Note: the PDK is modified. The flow below ran on ASAP7 with modified .lib files, in which the cells' delays, pin capacitances and power were randomly rescaled. The results are therefore not those of the original ASAP7. The other PDK files (.lef, .gds, wire RC) are unchanged.

$ cat src/rtl/apb_timer_slave_if.sv
// APB2 bus bundle between the AHB-to-APB bridge (master) and a timer slave.
// Signals: Pselx[2:0] slave selects, Penable access strobe, Pwrite direction,
// Paddr address, Pwdata write data, Prdata read data returned by the slave.
interface apb_timer_slave_if;
    logic [2:0]  Pselx;
    logic        Penable;
    logic        Pwrite;
    logic [31:0] Paddr;
    logic [31:0] Pwdata;
    logic [31:0] Prdata;

    modport master (output Pselx, output Penable, output Pwrite,
                    output Paddr, output Pwdata, input Prdata);
    modport slave  (input Pselx, input Penable, input Pwrite,
                    input Paddr, input Pwdata, output Prdata);
endinterface

$ cat src/rtl/apb_timer_slave.sv
// APB2 timer peripheral: register bank (CTRL, LOAD, COUNT, STATUS, SCRATCH)
// and a prescaled 32-bit down-counter with sticky expiry flag and interrupt.
// Ports:
//   Hclk    - single clock
//   Hreset  - asynchronous active-high reset
//   bus     - APB2 slave modport (zero wait states, no Pready/Pslverr)
//   Irq     - level interrupt, EXP & IRQ_EN
module apb_timer_slave #(
    parameter int SEL_IDX  = 0,
    parameter int PRESCALE = 4
) (
    input  logic                 Hclk,
    input  logic                 Hreset,
    apb_timer_slave_if.slave     bus,
    output logic                 Irq
);

    localparam logic [5:0]  OFF_CTRL    = 6'd0;
    localparam logic [5:0]  OFF_LOAD    = 6'd1;
    localparam logic [5:0]  OFF_COUNT   = 6'd2;
    localparam logic [5:0]  OFF_STATUS  = 6'd3;
    localparam logic [5:0]  OFF_SCRATCH = 6'd4;
    localparam logic [31:0] PCNT_LAST   = 32'(PRESCALE - 1);

    logic        r_en;
    logic        r_reload;
    logic        r_irq_en;
    logic        r_exp;
    logic [31:0] r_load;
    logic [31:0] r_count;
    logic [31:0] r_scratch;
    logic [31:0] r_pcnt;
    logic [31:0] r_prdata;

    logic        w_sel;
    logic        w_access;
    logic        w_rd_setup;
    logic        w_wr;
    logic [5:0]  w_off;
    logic        w_wr_ctrl;
    logic        w_wr_load;
    logic        w_wr_status;
    logic        w_wr_scratch;
    logic        w_tick;
    logic        w_expire;
    logic        w_en_next;
    logic [31:0] w_rdata;
    logic        w_unused;

    assign w_sel        = bus.Pselx[SEL_IDX];
    assign w_access     = w_sel & bus.Penable;
    assign w_rd_setup   = w_sel & ~bus.Penable & ~bus.Pwrite;
    assign w_wr         = w_access & bus.Pwrite;
    assign w_off        = bus.Paddr[7:2];
    assign w_wr_ctrl    = w_wr & (w_off == OFF_CTRL);
    assign w_wr_load    = w_wr & (w_off == OFF_LOAD);
    assign w_wr_status  = w_wr & (w_off == OFF_STATUS);
    assign w_wr_scratch = w_wr & (w_off == OFF_SCRATCH);

    assign w_tick   = r_en & (r_pcnt == PCNT_LAST);
    // A LOAD write on a tick edge suppresses both decrement and expiry.
    assign w_expire = w_tick & (r_count == 32'd0) & ~w_wr_load;

    assign Irq        = r_exp & r_irq_en;
    assign bus.Prdata = r_prdata;
    assign w_unused   = &{1'b0, bus.Paddr[31:8], bus.Paddr[1:0], bus.Pselx};

    // Next EN: a CTRL write overrides the one-shot auto-clear.
    always_comb begin
        w_en_next = r_en;
        if (w_wr_ctrl) begin
            w_en_next = bus.Pwdata[0];
        end else if (w_expire && !r_reload) begin
            w_en_next = 1'b0;
        end else begin
            w_en_next = r_en;
        end
    end

    // Read data multiplexer; undecoded offsets read as zero.
    always_comb begin
        w_rdata = 32'd0;
        case (w_off)
            OFF_CTRL:    w_rdata = {29'd0, r_irq_en, r_reload, r_en};
            OFF_LOAD:    w_rdata = r_load;
            OFF_COUNT:   w_rdata = r_count;
            OFF_STATUS:  w_rdata = {31'd0, r_exp};
            OFF_SCRATCH: w_rdata = r_scratch;
            default:     w_rdata = 32'd0;
        endcase
    end

    // Register bank, prescaler and down-counter.
    always_ff @(posedge Hclk or posedge Hreset) begin
        if (Hreset) begin
            r_en      <= 1'b0;
            r_reload  <= 1'b0;
            r_irq_en  <= 1'b0;
            r_exp     <= 1'b0;
            r_load    <= 32'd0;
            r_count   <= 32'd0;
            r_scratch <= 32'd0;
            r_pcnt    <= 32'd0;
        end else begin
            r_en <= w_en_next;
            if (w_wr_ctrl) begin
                r_reload <= bus.Pwdata[1];
                r_irq_en <= bus.Pwdata[2];
            end else begin
                r_reload <= r_reload;
                r_irq_en <= r_irq_en;
            end

            // Prescaler restarts when disabled, on a 0->1 EN edge, or on wrap.
            if (!w_en_next || !r_en || w_tick) begin
                r_pcnt <= 32'd0;
            end else begin
                r_pcnt <= r_pcnt + 32'd1;
            end

            if (w_wr_load) begin
                r_load  <= bus.Pwdata;
                r_count <= bus.Pwdata;
            end else if (w_tick && (r_count != 32'd0)) begin
                r_count <= r_count - 32'd1;
            end else if (w_expire && r_reload) begin
                r_count <= r_load;
            end else begin
                r_count <= r_count;
            end

            // Expiry set beats a same-cycle write-1-to-clear.
            if (w_expire) begin
                r_exp <= 1'b1;
            end else if (w_wr_status && bus.Pwdata[0]) begin
                r_exp <= 1'b0;
            end else begin
                r_exp <= r_exp;
            end

            if (w_wr_scratch) begin
                r_scratch <= bus.Pwdata;
            end else begin
                r_scratch <= r_scratch;
            end
        end
    end

    // Read data: captured at end of read setup, cleared at end of any access.
    always_ff @(posedge Hclk or posedge Hreset) begin
        if (Hreset) begin
            r_prdata <= 32'd0;
        end else if (w_rd_setup) begin
            r_prdata <= w_rdata;
        end else if (w_access) begin
            r_prdata <= 32'd0;
        end else begin
            r_prdata <= r_prdata;
        end
    end

endmodule

$ cat src/flat_wrapper.sv
// flat-port wrapper written by rule: the top's interface ports become plain ports
module apb_timer_slave_flat 
#(
    parameter int SEL_IDX  = 0,
    parameter int PRESCALE = 4
)
  (Hclk, Hreset, Irq, bus_Pselx, bus_Penable, bus_Pwrite, bus_Paddr, bus_Pwdata, bus_Prdata);
  apb_timer_slave_if bus_i ();
  input  logic Hclk;
  input  logic Hreset;
  output logic Irq;
  input wire logic [$bits(bus_i.Pselx)-1:0] bus_Pselx;
  input wire logic [$bits(bus_i.Penable)-1:0] bus_Penable;
  input wire logic [$bits(bus_i.Pwrite)-1:0] bus_Pwrite;
  input wire logic [$bits(bus_i.Paddr)-1:0] bus_Paddr;
  input wire logic [$bits(bus_i.Pwdata)-1:0] bus_Pwdata;
  output wire logic [$bits(bus_i.Prdata)-1:0] bus_Prdata;
  assign bus_i.Pselx = bus_Pselx;
  assign bus_i.Penable = bus_Penable;
  assign bus_i.Pwrite = bus_Pwrite;
  assign bus_i.Paddr = bus_Paddr;
  assign bus_i.Pwdata = bus_Pwdata;
  assign bus_Prdata = bus_i.Prdata;
  apb_timer_slave #(.SEL_IDX(SEL_IDX), .PRESCALE(PRESCALE)) u_core (.Hclk(Hclk), .Hreset(Hreset), .bus(bus_i), .Irq(Irq));
endmodule
$ cat config.mk
export PLATFORM = asap7
export DESIGN_NAME = apb_timer_slave_flat
export DESIGN_NICKNAME = d
export VERILOG_FILES = /design/src/rtl/apb_timer_slave_if.sv /design/src/rtl/apb_timer_slave.sv /design/src/flat_wrapper.sv
export SDC_FILE = /design/constraint.sdc
export NUM_CORES = 1
export LEC_CHECK = 0
export BUFFER_PORTS_ARGS = -buffer_cell BUFx3_ASAP7_75t_R
export CAP_MARGIN = 30
export CORE_MARGIN = 1
export CORE_UTILIZATION = 54
export CORNER = TC
export DETAILED_ROUTE_END_ITERATION = 7
export PLACE_DENSITY = 0.84
export SLEW_MARGIN = 10
export SYNTH_ARGS = -nofsm -noshare
export SYNTH_HDL_FRONTEND = slang
export SYNTH_SLANG_ARGS = --single-unit
export TC_NLDM_LIB_FILES = /design/modified/asap7sc7p5t_AO_RVT_TT_nldm_211120.lib /design/modified/asap7sc7p5t_INVBUF_RVT_TT_nldm_220122.lib /design/modified/asap7sc7p5t_OA_RVT_TT_nldm_211120.lib /design/modified/asap7sc7p5t_SIMPLE_RVT_TT_nldm_211120.lib /design/modified/asap7sc7p5t_SEQ_RVT_TT_nldm_220123.lib
$ cat constraint.sdc
# times in ps, capacitances in fF
create_clock -name Hclk -period 615 [get_ports Hclk]
set_input_delay 123 -clock Hclk [delete_from_list [all_inputs] [get_ports Hclk]]
set_output_delay 123 -clock Hclk [all_outputs]
set_load 1 [all_outputs]
$ cat asap7_excerpts/config.mk
# Excerpt of asap7/config.mk
# The design's config.mk overrides what is set with ?=.
export DONT_USE_CELLS          = *x1p*_ASAP7* *xp*_ASAP7*
export DONT_USE_CELLS          += SDF* ICG*
export MIN_ROUTING_LAYER       ?= M2
export MIN_CLK_ROUTING_LAYER   ?= M4
export MAX_ROUTING_LAYER       ?= M7
$ cat asap7_excerpts/tech.lef
# Excerpt of asap7/lef/asap7_tech_1x_201209.lef
LAYER M1
  TYPE ROUTING ;
  DIRECTION VERTICAL ;
  PITCH 0.036 ;
  WIDTH 0.018 ;
END M1
LAYER M2
  TYPE ROUTING ;
  DIRECTION HORIZONTAL ;
  WIDTH 0.018 ;
  PITCH 0.045 0.036 ;
END M2
LAYER M3
  TYPE ROUTING ;
  DIRECTION VERTICAL ;
  PITCH 0.036 ;
  WIDTH 0.018 ;
END M3
LAYER M4
  TYPE ROUTING ;
  DIRECTION HORIZONTAL ;
  PITCH 0.048 ;
  WIDTH 0.024 ;
END M4
LAYER M5
  TYPE ROUTING ;
  DIRECTION VERTICAL ;
  PITCH 0.048 ;
  WIDTH 0.024 ;
END M5
LAYER M6
  TYPE ROUTING ;
  DIRECTION HORIZONTAL ;
  PITCH 0.064 ;
  WIDTH 0.032 ;
END M6
LAYER M7
  TYPE ROUTING ;
  DIRECTION VERTICAL ;
  PITCH 0.064 ;
  WIDTH 0.032 ;
  TYPE ROUTING ;
  DIRECTION VERTICAL ;
END M7
# Excerpt of asap7/lef/asap7sc7p5t_28_R_1x_220121a.lef
SITE asap7sc7p5t
  CLASS CORE ;
  SIZE 0.054 BY 0.270 ;
END asap7sc7p5t
$ cat asap7_excerpts/setRC.tcl
# Excerpt of asap7/setRC.tcl
# Resistance in kohm and capacitance in fF, per um of wire. Final timing uses extracted values instead.
set_layer_rc -layer M2 -resistance 4.62311E-02 -capacitance 1.84542E-01
set_layer_rc -layer M3 -resistance 3.63251E-02 -capacitance 1.53955E-01
set_layer_rc -layer M4 -resistance 2.03083E-02 -capacitance 1.89434E-01
set_layer_rc -layer M5 -resistance 1.93005E-02 -capacitance 1.71593E-01
set_layer_rc -layer M6 -resistance 1.18619E-02 -capacitance 1.76146E-01
set_layer_rc -layer M7 -resistance 1.25311E-02 -capacitance 1.47030E-01
set_wire_rc -signal -resistance 3.23151E-02 -capacitance 1.73323E-01
set_wire_rc -clock -resistance 5.13971E-02 -capacitance 1.44549E-01
$ cat asap7_excerpts/modified/cells.lib
/* modified .lib (not the original values) */
/* Excerpt of the modified library that the flow read. It holds, for a selection of cell families,
   the type with the most total area after synthesis (run 1). It also covers part of the worst setup
   path after synthesis (run 1). Some of that path's arcs have their delay table, with only the
   index points near the path's slews and loads. Of an arc's conditions, only those that set its
   delay on the path are kept. Further tables are examples, with their first few index points only.
   All files have the units and conditions of the first. Everything else is left out. */
/* /design/modified/asap7sc7p5t_AO_RVT_TT_nldm_211120.lib (modified) */
library (asap7sc7p5t_AO_RVT_TT_nldm_211120) {
  delay_model : table_lookup;
  capacitive_load_unit (1,ff);
  leakage_power_unit : "1pW";
  time_unit : "1ps";
  voltage_unit : "1V";
  nom_voltage : 0.7;
  lu_table_template (delay_template_7x7_x1) {
    variable_1 : input_net_transition;
    variable_2 : total_output_net_capacitance;
  }
  cell (AO21x1_ASAP7_75t_R) {
    area : 0.08748;
    leakage_power () {
      value : 242.666;
    }
    pin (Y) {
      direction : output;
      function : "(A1 * A2) + (B)";
      max_capacitance : 46.08;
      timing () {
        related_pin : "A1";
        timing_sense : positive_unate;
        timing_type : combinational;
        cell_rise (delay_template_7x7_x1) {
          index_1 ("5, 10, 20");
          index_2 ("0.72, 1.44, 2.88");
          values ( \
            "13.1262, 15.7026, 20.3841", \
            "13.9984, 16.5735, 21.2507", \
            "15.6005, 18.1784, 22.8651" \
          );
        }
      }
    }
    pin (A1) {
      direction : input;
      capacitance : 0.850718;
    }
    pin (A2) {
      direction : input;
      capacitance : 0.872131;
    }
    pin (B) {
      direction : input;
      capacitance : 0.873228;
    }
  }
}
/* /design/modified/asap7sc7p5t_INVBUF_RVT_TT_nldm_220122.lib (modified) */
library (asap7sc7p5t_INVBUF_RVT_TT_nldm_211120) {
  lu_table_template (delay_template_7x7_x1) {
    variable_1 : input_net_transition;
    variable_2 : total_output_net_capacitance;
  }
  cell (BUFx2_ASAP7_75t_R) {
    area : 0.0729;
    leakage_power () {
      value : 185.539;
    }
    pin (Y) {
      direction : output;
      function : "A";
      max_capacitance : 92.16;
    }
    pin (A) {
      direction : input;
      capacitance : 0.582364;
    }
  }
  cell (BUFx3_ASAP7_75t_R) {
    area : 0.08748;
    pin (Y) {
      direction : output;
      function : "A";
      max_capacitance : 92.16;
      timing () {
        related_pin : "A";
        timing_sense : positive_unate;
        timing_type : combinational;
        cell_rise (delay_template_7x7_x1) {
          index_1 ("40, 80");
          index_2 ("5.76, 11.52, 23.04");
          values ( \
            "41.3818, 51.4918, 71.1407", \
            "50.6344, 60.7523, 80.4378" \
          );
        }
      }
    }
    pin (A) {
      direction : input;
      capacitance : 0.686253;
    }
  }
  cell (INVx1_ASAP7_75t_R) {
    area : 0.04374;
    leakage_power () {
      value : 65.4833;
    }
    pin (Y) {
      direction : output;
      function : "!A";
      max_capacitance : 46.08;
      timing () {
        related_pin : "A";
        timing_sense : negative_unate;
        timing_type : combinational;
        cell_rise (delay_template_7x7_x1) {
          index_1 ("5, 10");
          index_2 ("0.72, 1.44");
          values ( \
            "5.59479, 7.97141", \
            "7.04648, 9.40888" \
          );
        }
      }
    }
    pin (A) {
      direction : input;
      capacitance : 0.681921;
    }
  }
}
/* /design/modified/asap7sc7p5t_OA_RVT_TT_nldm_211120.lib (modified) */
library (asap7sc7p5t_OA_RVT_TT_nldm_211120) {
  lu_table_template (delay_template_7x7_x1) {
    variable_1 : input_net_transition;
    variable_2 : total_output_net_capacitance;
  }
  power_lut_template (power_template_7x7_x1) {
    variable_1 : input_transition_time;
    variable_2 : total_output_net_capacitance;
  }
  cell (OA21x2_ASAP7_75t_R) {
    area : 0.10206;
    leakage_power () {
      value : 364.535;
    }
    pin (Y) {
      direction : output;
      function : "(A1 * B) + (A2 * B)";
      max_capacitance : 92.16;
      internal_power () {
        related_pin : "B";
        when : "(!A1 * A2)";
        rise_power (power_template_7x7_x1) {
          index_1 ("5, 10, 20");
          index_2 ("1.44, 2.88, 5.76");
          values ( \
            "0.211107, 0.221309, 0.231659", \
            "0.206607, 0.216501, 0.227116", \
            "0.201521, 0.206101, 0.21763" \
          );
        }
      }
    }
    pin (A1) {
      direction : input;
      capacitance : 0.599059;
    }
    pin (A2) {
      direction : input;
      capacitance : 0.631682;
    }
    pin (B) {
      direction : input;
      capacitance : 0.618466;
    }
  }
  cell (OAI22x1_ASAP7_75t_R) {
    area : 0.1458;
    pin (Y) {
      direction : output;
      function : "(!A1 * !A2) + (!B1 * !B2)";
      max_capacitance : 46.08;
      timing () {
        related_pin : "B2";
        timing_sense : negative_unate;
        timing_type : combinational;
        when : "(A1 * A2 * !B1)";
        cell_rise (delay_template_7x7_x1) {
          index_1 ("20, 40, 80");
          index_2 ("0.72, 1.44");
          values ( \
            "20.7995, 24.3721", \
            "27.0709, 31.6533", \
            "35.7377, 41.726" \
          );
        }
      }
    }
    pin (A1) {
      direction : input;
      capacitance : 1.15589;
    }
    pin (A2) {
      direction : input;
      capacitance : 1.30486;
    }
    pin (B1) {
      direction : input;
      capacitance : 1.05705;
    }
    pin (B2) {
      direction : input;
      capacitance : 1.21153;
    }
  }
}
/* /design/modified/asap7sc7p5t_SIMPLE_RVT_TT_nldm_211120.lib (modified) */
library (asap7sc7p5t_SIMPLE_RVT_TT_nldm_211120) {
  lu_table_template (delay_template_7x7_x1) {
    variable_1 : input_net_transition;
    variable_2 : total_output_net_capacitance;
  }
  power_lut_template (power_template_7x7_x1) {
    variable_1 : input_transition_time;
    variable_2 : total_output_net_capacitance;
  }
  cell (AND3x1_ASAP7_75t_R) {
    area : 0.08748;
    leakage_power () {
      value : 110.836;
    }
    pin (Y) {
      direction : output;
      function : "(A * B * C)";
      max_capacitance : 46.08;
      timing () {
        related_pin : "A";
        timing_sense : positive_unate;
        timing_type : combinational;
        cell_rise (delay_template_7x7_x1) {
          index_1 ("5, 10");
          index_2 ("0.72, 1.44, 2.88");
          values ( \
            "21.6842, 25.4287, 31.8327", \
            "22.967, 26.7584, 33.0888" \
          );
        }
      }
    }
    pin (A) {
      direction : input;
      capacitance : 0.719501;
    }
    pin (B) {
      direction : input;
      capacitance : 0.674678;
    }
    pin (C) {
      direction : input;
      capacitance : 0.673794;
    }
  }
  cell (NAND2x1_ASAP7_75t_R) {
    area : 0.08748;
    leakage_power () {
      value : 175.172;
    }
    pin (Y) {
      direction : output;
      function : "(!A) + (!B)";
      max_capacitance : 46.08;
      timing () {
        related_pin : "A";
        timing_sense : negative_unate;
        timing_type : combinational;
        cell_rise (delay_template_7x7_x1) {
          index_1 ("40, 80, 160");
          index_2 ("5.76, 11.52");
          values ( \
            "41.9727, 63.6447", \
            "56.013, 78.3618", \
            "77.2688, 106.39" \
          );
        }
      }
      internal_power () {
        related_pin : "B";
        rise_power (power_template_7x7_x1) {
          index_1 ("5, 10, 20");
          index_2 ("0.72, 1.44");
          values ( \
            "0.16675, 0.173383", \
            "0.16019, 0.165387", \
            "0.1537, 0.157654" \
          );
        }
      }
    }
    pin (A) {
      direction : input;
      capacitance : 1.04959;
    }
    pin (B) {
      direction : input;
      capacitance : 1.04975;
    }
  }
  cell (NOR2x1_ASAP7_75t_R) {
    area : 0.08748;
    leakage_power () {
      value : 174.794;
    }
    pin (Y) {
      direction : output;
      function : "(!A * !B)";
      max_capacitance : 46.08;
    }
    pin (A) {
      direction : input;
      capacitance : 1.52207;
    }
    pin (B) {
      direction : input;
      capacitance : 1.54611;
    }
  }
  cell (NOR3x1_ASAP7_75t_R) {
    area : 0.16038;
    pin (Y) {
      direction : output;
      function : "(!A * !B * !C)";
      max_capacitance : 46.08;
      timing () {
        related_pin : "C";
        timing_sense : negative_unate;
        timing_type : combinational;
        cell_fall (delay_template_7x7_x1) {
          index_1 ("40, 80");
          index_2 ("2.88, 5.76");
          values ( \
            "37.857, 49.4628", \
            "51.2231, 65.9752" \
          );
        }
      }
    }
    pin (A) {
      direction : input;
      capacitance : 2.00008;
    }
    pin (B) {
      direction : input;
      capacitance : 1.94288;
    }
    pin (C) {
      direction : input;
      capacitance : 1.8775;
    }
  }
  cell (OR2x2_ASAP7_75t_R) {
    area : 0.08748;
    leakage_power () {
      value : 174.216;
    }
    pin (Y) {
      direction : output;
      function : "(A) + (B)";
      max_capacitance : 92.16;
    }
    pin (A) {
      direction : input;
      capacitance : 0.663799;
    }
    pin (B) {
      direction : input;
      capacitance : 0.682201;
    }
  }
  cell (OR4x1_ASAP7_75t_R) {
    area : 0.10206;
    pin (Y) {
      direction : output;
      function : "(A) + (B) + (C) + (D)";
      max_capacitance : 46.08;
      timing () {
        related_pin : "D";
        timing_sense : positive_unate;
        timing_type : combinational;
        cell_rise (delay_template_7x7_x1) {
          index_1 ("5, 10");
          index_2 ("5.76, 11.52");
          values ( \
            "34.7343, 57.096", \
            "36.4642, 58.827" \
          );
        }
      }
    }
    pin (A) {
      direction : input;
      capacitance : 0.780989;
    }
    pin (B) {
      direction : input;
      capacitance : 0.72293;
    }
    pin (C) {
      direction : input;
      capacitance : 0.717588;
    }
    pin (D) {
      direction : input;
      capacitance : 0.743074;
    }
  }
  cell (TIEHIx1_ASAP7_75t_R) {
    area : 0.04374;
    leakage_power () {
      value : 1.80628;
    }
    pin (H) {
      direction : output;
      function : "1";
    }
  }
  cell (XNOR2x2_ASAP7_75t_R) {
    area : 0.16038;
    leakage_power () {
      value : 423.401;
    }
    pin (Y) {
      direction : output;
      function : "(A * B) + (!A * !B)";
      max_capacitance : 92.16;
      timing () {
        related_pin : "A";
        timing_sense : positive_unate;
        timing_type : combinational;
        when : "B";
        cell_rise (delay_template_7x7_x1) {
          index_1 ("5, 10, 20");
          index_2 ("1.44, 2.88, 5.76");
          values ( \
            "18.5456, 21.6754, 27.0504", \
            "19.5234, 22.6529, 28.0289", \
            "21.4274, 24.5464, 29.9024" \
          );
        }
      }
    }
    pin (A) {
      direction : input;
      capacitance : 1.40062;
    }
    pin (B) {
      direction : input;
      capacitance : 1.3541;
    }
  }
}
/* /design/modified/asap7sc7p5t_SEQ_RVT_TT_nldm_220123.lib (modified) */
library (asap7sc7p5t_SEQ_RVT_TT_nldm_220123) {
  lu_table_template (delay_template_7x7) {
    variable_1 : input_net_transition;
    variable_2 : total_output_net_capacitance;
  }
  power_lut_template (passive_power_template_7x1) {
    variable_1 : input_transition_time;
  }
  cell (DFFASRHQNx1_ASAP7_75t_R) {
    area : 0.37908;
    leakage_power () {
      value : 470.345;
    }
    pin (QN) {
      direction : output;
      function : "IQN";
      max_capacitance : 46.08;
      timing () {
        related_pin : "CLK";
        timing_sense : non_unate;
        timing_type : rising_edge;
        cell_rise (delay_template_7x7) {
          index_1 ("5, 10, 20");
          index_2 ("0.72, 1.44");
          values ( \
            "52.8246, 58.1668", \
            "54.601, 59.9415", \
            "58.0571, 63.4153" \
          );
        }
      }
    }
    pin (CLK) {
      direction : input;
      capacitance : 0.680462;
      internal_power () {
        when : "(!D * !RESETN * !SETN * !QN)";
        rise_power (passive_power_template_7x1) {
          index_1 ("5, 10, 20");
          values ( \
            "0.37382, 0.369751, 0.362919" \
          );
        }
      }
    }
    pin (D) {
      direction : input;
      capacitance : 0.825668;
    }
    pin (RESETN) {
      direction : input;
      capacitance : 1.08749;
    }
    pin (SETN) {
      direction : input;
      capacitance : 1.58679;
    }
    ff (IQN,IQNN) {
      clear : "!SETN";
      clocked_on : "CLK";
      next_state : "!D";
      preset : "!RESETN";
    }
  }
}
(results with the modified .lib)
# == Yosys cells after proc, flatten, opt, wreduce, memory -nomap -nowiden ==
# Index checks and enable logic that the tools add are counted.
# word_totals
register_bits,164
inputBits,71
out_inout_bits,33
wordCells,57
# op_classes
n_addsub,2
n_eq_ne,5
n_mux,11
n_bitwise,15
reduce_logical,15
# op_table
cell,count
$mux 32,6
$pmux 32 s5,1
$add 32x1->32 const B,1
$eq 32x2->1 const B,1
$logic_not 32->1,1
$reduce_bool 32->1,1
$sub 32x1->32 const B,1
$and 1x1->1,12
$eq 6x2->1 const B,2
$eq 6x1->1 const B,1
$eq 6x3->1 const B,1
$logic_not 6->1,1
$logic_and 1x1->1,4
$mux 1,4
$reduce_bool 2->1,2
$logic_not 1->1,3
$not 1->1,3
$reduce_bool 3->1,1
$logic_or 1x1->1,2

# == Longest topological paths before layout ==
# Gate-level depths: netlist (run 1).
# logic_depth
depth_word,12
depth_mapped,10
depth_no_buf,7

# == Worst setup path after synthesis (run 1) ==
# Ideal clock, no wire load.
# synth_timing
path_type,input-to-reg
start,input port bus_Paddr[4]
end,register u_core.r_count[16]
setup_time_ps,24.0
t_arrival_ps,420.7
required_ps,591.0
setup_slack_ps,170.3
cell_stages,7
n_path_buf,2
cell_sequence,OR4x1 -> NOR3x1 -> NAND2x1 -> BUFx3 -> BUFx2 -> OAI21x1 -> OAI22x1
# synth_via
elab_chain_cells,6
elab_cells_between_ends,7
cone_classes,1 x eq/ne; 1 x mux; 3 x bitwise; 2 x reduce/logical
# synth_rtl
item,line,text
"start, declared",flat_wrapper.sv:15,input wire logic [$bits(bus_i.Paddr)-1:0] bus_Paddr;
$eq 6x1->1 (*),apb_timer_slave.sv:56,assign w_wr_load = w_wr & (w_off == OFF_LOAD);
$and 1x1->1 (*),apb_timer_slave.sv:56,
$not 1->1,apb_timer_slave.sv:62,assign w_expire = w_tick & (r_count == 32'd0) & ~w_wr_load;
$and 1x1->1,apb_timer_slave.sv:62,
$logic_and 1x1->1,apb_timer_slave.sv:126,end else if (w_expire && r_reload) begin
$reduce_bool 3->1 (no source line),--,
"end signal, assigned",apb_timer_slave.sv:125,r_count <= r_count - 32'd1;
"end signal, assigned",apb_timer_slave.sv:127,r_count <= r_load;
"end signal, assigned",apb_timer_slave.sv:129,r_count <= r_count;
"end, declared",apb_timer_slave.sv:30,logic [31:0] r_count;
# Mark *: on every way between the ends. The rest lies on a longest branch, timed or not.
# A chain may end at the register's enable or synchronous reset.

# == Final worst setup path (run 1) ==
# layout_timing
start,register u_core.r_count[1]
end,register u_core.r_count[18]
# layout_via
elab_chain_cells,5
elab_cells_between_ends,10
cone_classes,1 x add/sub; 2 x mux; 2 x bitwise; 5 x reduce/logical
# layout_rtl
item,line,text
"start signal, assigned",apb_timer_slave.sv:123,r_count <= bus.Pwdata;
"start signal, assigned",apb_timer_slave.sv:125,
"start signal, assigned",apb_timer_slave.sv:127,
"parallel branches: the longest is 5 deep, another holds $sub 32x1->32",--,
# Parallel ways; which one is timed is not known.

# == Use of the excerpt's cells after synthesis (run 1) ==
# synth_cells_by_type
cell,count,total_area_um2
DFFASRHQNx1,164,62.169
NAND2x1,108,9.448
OA21x2,71,7.246
OAI22x1,45,6.561
AND3x1,43,3.762
XNOR2x2,23,3.689
BUFx2,48,3.499
OR2x2,36,3.149
INVx1,49,2.143
AO21x1,9,0.787
NOR2x1,8,0.700
BUFx3,7,0.612
OR4x1,6,0.612
NOR3x1,1,0.160
TIEHIx1,1,0.044
other types (19),207,26.317
total,826,130.899

# == Slew, load and delay along the worst setup path after synthesis (run 1) ==
# Ideal clock, no wire load.
# synth_path_start
path_type,input-to-reg
input_arrival_ps,123.0
# synth_path_arcs
cell,pins,edges,in_slew_ps,fanout,load_cap_fF,arc_delay_ps,t_out_ps
OR4x1,D to Y,rise to rise,0.0,7,6.18,34.6,157.6
NOR3x1,C to Y,rise to fall,55.8,6,4.76,51.5,209.1
NAND2x1,A to Y,fall to rise,59.8,9,7.86,56.9,266.1
BUFx3,A to Y,rise to rise,78.7,10,5.88,50.5,316.6
BUFx2,A to Y,rise to rise,29.6,10,10.44,55.8,372.4
OAI21x1,A2 to Y,rise to fall,63.1,1,1.19,22.8,395.2
OAI22x1,B2 to Y,fall to rise,33.0,1,0.83,25.5,420.7
# synth_path_end
t_arrival_ps,420.7
required_ps,591.0
setup_slack_ps,170.3

(results with the modified .lib)
==> impl_metrics.json, run 1 <==
{
  "hold_class": "in -> async",
  "ff2ff_setup_slack_ps": 116,
  "worstPathMaxFanout": 23,
  "drc": 0,
  "synth_warnings": 1,
  "die-area_um2": 309,
  "antenna_cells": 0,
  "nNetsFinal": 1111,
  "first_global_vias": 8309,
  "numCtsBuffers": 17,
  "vias": 8868,
  "fillers": 1127,
  "clkSinkCount": 164,
  "vias_per_cell": 7.60,
  "drt-wirelength-per-cell_um": 2.16,
  "cp-start-kind": "register",
  "yosysTopAreaCellShare_pct": 47.5,
  "powerDensity_mw_per_mm2": 5040,
  "gr-usage-all-layers_pct": 10.3,
  "min_period_ps": 499,
  "power.leakage_nw": 211,
  "cts_resized": 0,
  "hold_viol_final": 0,
  "dpl.hpwl_mm": 1.73,
  "grt_start_max_net_pins": 90,
  "die_h_um": 17.6,
  "fin_crit_sh_pct": 81.2,
  "portBuffers": 75,
  "coreArea_um2": 239,
  "fp-row-count": 57,
  "relSlewSlack_pct": 8.85,
  "area_growth_pct": 15.2,
  "synth_top_cell_by_area": "DFFASRHQNx1",
  "synthMostInstantiatedCell": "DFFASRHQNx1",
  "post_dp_cell_area_um2": 145,
  "synth.avg_cell_area_um2": 0.158,
  "ios": 104,
  "rsz0062_at_grt": "false",
  "cts_root_buffer": "BUFx4",
  "final-setup-viol-count": 0,
  "die_x_um": 17.6,
  "wl_m2_um": 834,
  "antenna_left": 0,
  "place_congestion": 0.563,
  "fmax_mhz": 2000,
  "wl_m4_um": 245,
  "cp.arrival_ps": 591,
  "gr-total-overflow": 0,
  "hold_buffers": 0,
  "synth_cell_types": 34,
  "ir_worst_vdd_mv": 2.69,
  "rr_startpoint": "u_core.r_count[1]$_DFFE_PP0P_",
  "worst_slew_pin_slew_ps": 292,
  "cts_tree": "done",
  "async_flop_share_pct": 100,
  "multi_input_area_um2": 61.3,
  "post-cts-setup-buffers": 0,
  "r2r_end": "u_core.r_count[18]$_DFFE_PP0P_",
  "worstSetupPathType": "reg -> reg",
  "cap_violations": 0,
  "reg2regPathDepth": 8,
  "synth_commonest_cells": "DFFASRHQNx1 (164), NAND2x1 (108), OA21x2 (71)",
  "synth_area_um2": 131,
  "ys_ff_latch": 164,
  "drt_wl_total_mm": 2.52,
  "first_iter_violations": 189,
  "regArea_um2": 62.2,
  "path_clk_slew_ps": 25,
  "end_kind": "register",
  "required_ps": 707,
  "grt_pass1_wl_mm": 4.13,
  "yosysSeqAreaShare_pct": 47.5,
  "synthCells": 826,
  "h-tree-depth": 4,
  "cts_buffer_depth": 2,
  "synth_ff_type": "DFFASRHQNx1",
  "maxSlewViolCount": 0,
  "first_pass_iters": 4,
  "final_layout_size_suffix_gt1_share_pct": 33.5,
  "m3_length_mm": 1.37,
  "yosys-top-cells-area": "DFFASRHQNx1 (47%), NAND2x1 (7.2%), OA21x2 (5.5%)",
  "postLayoutCellArea_um2": 151,
  "status": "finished clean",
  "fin_tns_setup_ps": 0,
  "finClkSkew_ps": 9.58,
  "start_util_pct": 54.9,
  "worstSkewPairLatency_ps": 120
}
-- critical path: stages (launching register included) --
cell and delay (ps):
DFFASRHQNx1 94, AND5x2 55, AND4x1 48, AND5x2 56, NOR3x2 54, BUFx6f 59
OR2x2 32, OA211x2 44, OAI22x1 22
-- per-stage QoR --
stage	power (mW)	hold WS (ps)	std cells	worst slack (ps)	utilization (%)
final	0.761	19.6	1167	116	63.2
after global routing	0.777	20.2	1167	110	63.2
after CTS	0.761	23.1	1167	122	63.2
after detailed placement	0.458	63.5	1135	110	60.8
after global placement	0.457	63.3	1135	109	60.8
after floorplan	0.443	61.5	989	170	-
-- cell type report --
type                    instances  area share, %
clock buffers                  20           2.64
flip-flops and latches        164           41.2
clock inverters                12           1.17
well taps                     114           2.20
tie cells                     164           4.76
repair buffers                 94           5.88
multi-input cells             550           40.7
inverters                      49           1.46
-- worst max-delay path by stage --
stage / start / to / depth (start not counted)
2_1_floorplan: bus_Paddr[4] / u_core.r_count[16]$_DFFE_PP0P_ / 7
3_3_place_gp: bus_Paddr[4] / u_core.r_count[13]$_DFFE_PP0P_ / 8
3_5_place_dp: bus_Paddr[4] / u_core.r_count[13]$_DFFE_PP0P_ / 8
4_1_cts: u_core.r_count[1]$_DFFE_PP0P_ / u_core.r_count[18]$_DFFE_PP0P_ / 8
5_1_grt: u_core.r_count[1]$_DFFE_PP0P_ / u_core.r_count[18]$_DFFE_PP0P_ / 8
6_report: u_core.r_count[1]$_DFFE_PP0P_ / u_core.r_count[18]$_DFFE_PP0P_ / 8
-- placed cells by master (no fill, tap or decap), types with 23 or more instances in the layout --
master,netlist,routed
TIEHIx1,1,164
OR3x1,24,24
OA222x2,32,32
AND3x1,43,43
BUFx3,7,88
OAI21x1,48,48
OA211x2,30,30
OR2x2,36,36
OAI22x1,45,45
XNOR2x2,23,23
INVx1,49,50
NAND2x1,108,108
DFFASRHQNx1,164,164
OA21x2,71,71
-- report_power, final --
group          internal (mW)  total [mW]  switching [mW]
registers              0.347       0.365          0.0181
clock network          0.148       0.312           0.164
logic                 0.0379      0.0835          0.0454
total                  0.533       0.761           0.227
-- layer usage --
metal	track usage [%]	share of wire, %	vias up
M1	-	-	3211
M7	0	0	-
M3	22.6	54	538
M2	22.6	33	5041
M6	0	0	0
M5	2.40	2.8	0
M4	2.50	9.7	78
-- kinds of logic (layout without fill, tap and decap cells) --
family          Yosys count  after routing  share of synthesized area (%)
simple gates            274            274                           19.5
compound gates          241            241                           23.1
flops                   164            164                           47.5
buf+inv                 111            175                           5.62
xor+xnor                 35             35                           4.29
other cells               1            164                         0.0334
-- sequential cells by signal, summed over array words and instances, names as in the netlist --
signal / flops
u_core.bus.Prdata: 32
u_core.r_count: 32
u_core.r_load: 32
u_core.r_scratch: 32
u_core.r_en: 1
u_core.r_pcnt: 32
u_core.r_irq_en: 1
u_core.r_reload: 1
u_core.r_exp: 1
Power figures use the tool's default switching activity.
==> run 2, diff against run 1 <==
Settings changed: CORE_UTILIZATION 54 to 55, PLACE_DENSITY 0.84 to 0.82.
Clock period 615 ps to 480 ps, I/O delays scaled along.
(results with the modified .lib)
==> run 2 against run 1 <==
  * Via count is 2.1% higher
  * Routed wire length rose by 0.75%
  * Sequential power increased by 27%
  * Register-to-register slack worse by 110 ps
  * Fmax increased by 5.9%
  * Critical path type unchanged
  * Largest cell class unchanged
  * Highest routed layer unchanged
==> impl_metrics.json, run 2 (synthesis results as in run 1) <==
{
  "status": "finished clean",
  "vias_per_cell": 7.61,
  "final_layout_size_suffix_gt1_share_pct": 35.2,
  "cts_resized": 0,
  "reg2regPathDepth": 8,
  "crit_slowest_cell": "DFFASRHQNx1",
  "regArea_um2": 62.2,
  "hold_viol_final": 0,
  "multi_input_area_um2": 61.3,
  "finClkSkew_ps": 9.28,
  "worstSetupPathType": "reg -> reg",
  "fillers": 1108,
  "nNetsFinal": 1135,
  "cp.arrival_ps": 565,
  "path_common_cell": "AND5x2",
  "final-setup-viol-count": 0,
  "hold_buffers": 3,
  "grt_pass1_wl_mm": 4.14,
  "r2r_end": "u_core.r_count[18]$_DFFE_PP0P_",
  "relSlewSlack_pct": 42.2,
  "die_h_um": 17.4,
  "antenna_left": 0,
  "worst_slew_pin_slew_ps": 185,
  "path_clk_slew_ps": 26,
  "drt-wirelength-per-cell_um": 2.14,
  "place_congestion": 0.577,
  "ios": 104,
  "mostFrequentLayoutCells": "DFFASRHQNx1 (164), TIEHIx1 (164), NAND2x1 (108)",
  "post-cts-setup-buffers": 0,
  "rr_startpoint": "u_core.r_count[1]$_DFFE_PP0P_",
  "slowest_delay_ps": 93,
  "first_iter_violations": 220,
  "cap_violations": 0,
  "drc": 0,
  "grtUsagem2_pct": 24.5,
  "portBuffers": 75,
  "worstSkewPairLatency_ps": 120,
  "powerDensity_mw_per_mm2": 6440,
  "required_ps": 573,
  "hold_class": "in -> reg",
  "area_growth_pct": 18.2,
  "start_util_pct": 56.3,
  "grt_start_max_net_pins": 161,
  "fmax_mhz": 2120,
  "hold_depth": 2,
  "drt_wl_total_mm": 2.54,
  "end_kind": "register",
  "cts_tree": "done",
  "fin_tns_setup_ps": 0,
  "worstPathMaxFanout": 38,
  "grt_busiest_layer": "M2",
  "fin_util_pct": 66.5,
  "maxSlewViolCount": 0,
  "first_global_vias": 8318,
  "min_period_ps": 472,
  "first_pass_iters": 4,
  "grt_use_m3_pct": 21.6,
  "cts_root_buffer": "BUFx4",
  "antenna_cells": 0,
  "cp-start-kind": "register",
  "rsz0062_at_grt": "false",
  "numCtsBuffers": 17,
  "gr-total-overflow": 0,
  "fp-row-count": 56,
  "ff2ff_setup_slack_ps": 8,
  "h-tree-depth": 4,
  "path_cells": "AND5x2 -> AND4x1 -> AND5x2 -> NOR3x2 -> BUFx6f -> OR2x2 -> OA211x2 -> OAI22x1",
  "min_to": "u_core.r_scratch[21]$_DFFE_PP0P_",
  "die_x_um": 17.4,
  "die-area_um2": 304,
  "m4_usage_pct": 2.64,
  "gr-usage-all-layers_pct": 10.4,
  "clkSinkCount": 164,
  "ir_worst_vdd_mv": 2.98,
  "hp-start": "bus_Pwdata[21]",
  "fin_crit_sh_pct": 98.2,
  "cts_buffer_depth": 2,
  "dpl.hpwl_mm": 1.74,
  "vias": 9050,
  "coreArea_um2": 233,
  "power.leakage_nw": 221
}
## run 2: changes by cell type in the layout (fill, tap and decap cells not counted), sizes merged
cell     change
INV          -4
CKINVDC      +2
BUF         +26
## run 2: per-stage QoR
step | total power, mW | cell area, um^2 | cells | setup slack (ps) | hold slack, ps
6_report | 0.997 | 155 | 1189 | 8.47 | 7.96
5_1_grt | 1.02 | 155 | 1189 | 0.524 | 3.28
4_1_cts | 0.995 | 154 | 1187 | 15.4 | 6.87
3_3_place_gp | 0.590 | 147 | 1152 | 25.5 | 63.1
2_1_floorplan | 0.567 | 138 | 989 | 62.3 | 61.5
3_5_place_dp | 0.591 | 147 | 1152 | 23.5 | 63.8
## run 2: metal layers
layer / vias up / wire length [um]
M1: 3259 / -
M2: 5081 / 850
M3: 644 / 1330
M4: 66 / 303
M5: 0 / 57
M6: 0 / 0
M7: - / 0
## run 2: layout make-up
class                      instances  share of cell area [%]
clock inverter                    10                    1.32
timing repair buffer             118                    7.89
clock buffer                      22                    2.84
inverter                          49                    1.42
sequential                       164                    40.2
tie                              164                    4.63
multi-input combinational        550                    39.6
tap                              112                    2.11
## run 2: worst max-delay path by stage
stage                                        from                             end  slack [ps]  depth (start not counted)
floorplan                            bus_Paddr[4]  u_core.r_count[16]$_DFFE_PP0P_          62                          7
global placement    u_core.r_count[1]$_DFFE_PP0P_  u_core.r_count[19]$_DFFE_PP0P_          25                          8
detailed placement  u_core.r_count[1]$_DFFE_PP0P_  u_core.r_count[18]$_DFFE_PP0P_          24                          8
CTS                 u_core.r_count[1]$_DFFE_PP0P_  u_core.r_count[18]$_DFFE_PP0P_          15                          8
global route        u_core.r_count[1]$_DFFE_PP0P_  u_core.r_count[19]$_DFFE_PP0P_         0.5                          8
finish              u_core.r_count[1]$_DFFE_PP0P_  u_core.r_count[18]$_DFFE_PP0P_           8                          8
## run 2: critical path, delay by kind of cell, from the launching register on
family | cells | cell delay [ps]
flip-flops | 1 | 93
AND/OR/NAND/NOR | 5 | 227
AO/OA/AOI/OAI | 2 | 66
buffers and inverters | 1 | 46
## run 2: power breakdown
group	internal (mW)	total [mW]	switching (mW)
Clock	0.207	0.416	0.209
Combinational	0.0541	0.117	0.0626
Sequential	0.444	0.464	0.0199
Total	0.705	0.997	0.292
==> run 3, diff against run 2 <==
Settings changed: CORE_ASPECT_RATIO set to 1.2, CORE_UTILIZATION 55 to 54, PLACE_DENSITY 0.82 to 0.84, SETUP_SLACK_MARGIN set to 10.0.
Clock period 480 ps to 400 ps, I/O delays scaled along.
(results with the modified .lib)
==> run 3 against run 2 <==
  * The run now ends with negative setup slack unresolved
  * Non-clock buffer count increased by 117
  * Clock power increased by 15%
  * First-iteration DRC count increased by 22%
  * Routed wire length increased by 7.4%
  * Design area increased by 6.4%
  * Largest power group unchanged
==> impl_metrics.json, run 3 (synthesis results as in run 1) <==
{
  "status": "complete, but fails checks",
  "violations": "negative setup slack",
  "path_clk_slew_ps": 25,
  "drc": 0,
  "first_pass_iters": 4,
  "first_global_vias": 8909,
  "numCtsBuffers": 17,
  "rr_startpoint": "u_core.r_count[3]$_DFFE_PP0P_",
  "die_x_um": 16.2,
  "hold_class": "in -> async",
  "gr-total-overflow": 0,
  "fin_ws_ps": -1.50,
  "antenna_cells": 0,
  "cts_buffer_depth": 2,
  "die_h_um": 19.1,
  "fp-row-count": 62,
  "antenna_left": 0,
  "ir_worst_vdd_mv": 3.62,
  "dpl.hpwl_mm": 1.96,
  "end_kind": "register",
  "power.leakage_nw": 245,
  "final_common_cell": "BUFx3",
  "nNetsFinal": 1252,
  "cap_violations": 0,
  "clkSinkCount": 164,
  "worst_slew_pin_slew_ps": 237,
  "r2r_end": "u_core.r_count[22]$_DFFE_PP0P_",
  "ff2ff_setup_slack_ps": -2,
  "powerDensity_mw_per_mm2": 7220,
  "start_util_pct": 55.3,
  "ios": 104,
  "min_period_ps": 402,
  "coreArea_um2": 237,
  "fmax_mhz": 2490,
  "power_mw": 1.19,
  "grt_start_max_net_pins": 69,
  "vias_per_cell": 7.23,
  "worstPathMaxFanout": 6,
  "fin_hold_ws_ps": 4.14,
  "gr-usage-all-layers_pct": 10.8,
  "die-area_um2": 309,
  "cts_root_buffer": "BUFx4",
  "hold_viol_final": 0,
  "final-setup-viol-count": 7,
  "cts_tree": "done",
  "relSlewSlack_pct": 26.0,
  "reg2regPathDepth": 8,
  "drt_wl_total_mm": 2.73,
  "finClkSkew_ps": 10.5,
  "worstSkewPairLatency_ps": 122,
  "portBuffers": 75,
  "maxSlewViolCount": 0,
  "vias": 9524,
  "first_iter_violations": 269,
  "drt-wirelength-per-cell_um": 2.07,
  "final_layout_size_suffix_gt1_share_pct": 41.8,
  "grt_pass1_wl_mm": 4.34,
  "h-tree-depth": 4,
  "cp-start-kind": "register",
  "required_ps": 495,
  "cp.arrival_ps": 496,
  "place_congestion": 0.562,
  "rsz0062_at_grt": "true",
  "worstSetupPathType": "reg -> reg",
  "area_growth_pct": 25.9,
  "mostFrequentLayoutCells": "BUFx3 (177), DFFASRHQNx1 (164), TIEHIx1 (164)",
  "fin_crit_sh_pct": 100
}
-- run 3: where the power goes --
group	internal [mW]	switching, mW
Combinational	0.0740	0.0855
Sequential	0.533	0.0179
Clock	0.213	0.266
-- run 3: cell type report --
class,instances,area (um^2)
Clock inverter,14,2.96
Multi-Input combinational cell,550,61.6
Fill cell,1067,72.1
Timing Repair Buffer,235,21.4
Clock buffer,18,3.57
Inverter,49,2.20
Sequential cell,164,62.2
Tap cell,124,3.62
Tie cell,164,7.17
-- run 3: repair_timing --
item | 4_1_cts | 5_1_grt
setup endpoints to repair | 29 | 35
setup buffers | 6 | 11
hold buffers | 33 | 0
hold endpoints to repair | 144 | 0
pin swaps | 3 | 4
cloned | 2 | 0
gates resized for setup | 7 | 3
-- run 3: how the worst max path moves through the flow --
stage	from	to	slack (ps)	cells past startpoint
6_report	u_core.r_count[3]$_DFFE_PP0P_	u_core.r_count[22]$_DFFE_PP0P_	-2	8
4_1_cts	u_core.r_count[3]$_DFFE_PP0P_	u_core.r_count[22]$_DFFE_PP0P_	0.4	8
3_3_place_gp	u_core.r_count[18]$_DFFE_PP0P_	u_core.r_count[19]$_DFFE_PP0P_	1	8
5_1_grt	u_core.r_count[3]$_DFFE_PP0P_	u_core.r_count[22]$_DFFE_PP0P_	-7	8
2_1_floorplan	u_core.r_pcnt[0]$_DFF_PP0_	u_core.r_pcnt[31]$_DFF_PP0_	-12	8
3_5_place_dp	u_core.r_count[18]$_DFFE_PP0P_	u_core.r_count[19]$_DFFE_PP0P_	1	8
-- run 3: worst max-delay path, cell delays in order, from the launching register on --
cell,delay [ps]
DFFASRHQNx1,74
AND5x2,47
AND4x2,42
AND5x2,43
NOR3x2,36
BUFx6f,39
OR2x2,24
OA211x2,44
OAI22x1,23
-- run 3: layer usage --
| metal | vias up | wire, um | part of all wire, % | GRT usage (%) |
|---|---|---|---|---|
| M7 | - | 0 | 0 | 0 |
| M4 | 76 | 307 | 11 | 2.37 |
| M1 | 3493 | - | - | - |
| M2 | 5319 | 849 | 31 | 23.4 |
| M3 | 636 | 1500 | 55 | 24.2 |
| M6 | 0 | 0 | 0 | 0 |
| M5 | 0 | 69 | 2.5 | 2.62 |
-- run 3: metrics by stage --
step | instances | utilization (%) | setup TNS, ps | setup slack (ps) | instance area, um^2
after floorplan | 989 | - | -12.4 | -12.4 | 138
after global placement | 1234 | 64.9 | 0 | 1.37 | 154
after detailed placement | 1234 | 64.9 | 0 | 1.16 | 154
after CTS | 1307 | 69.1 | 0 | 0.382 | 164
after global routing | 1318 | 69.6 | -90.1 | -6.69 | 165
final | 1318 | 69.6 | -4.12 | -1.50 | 165
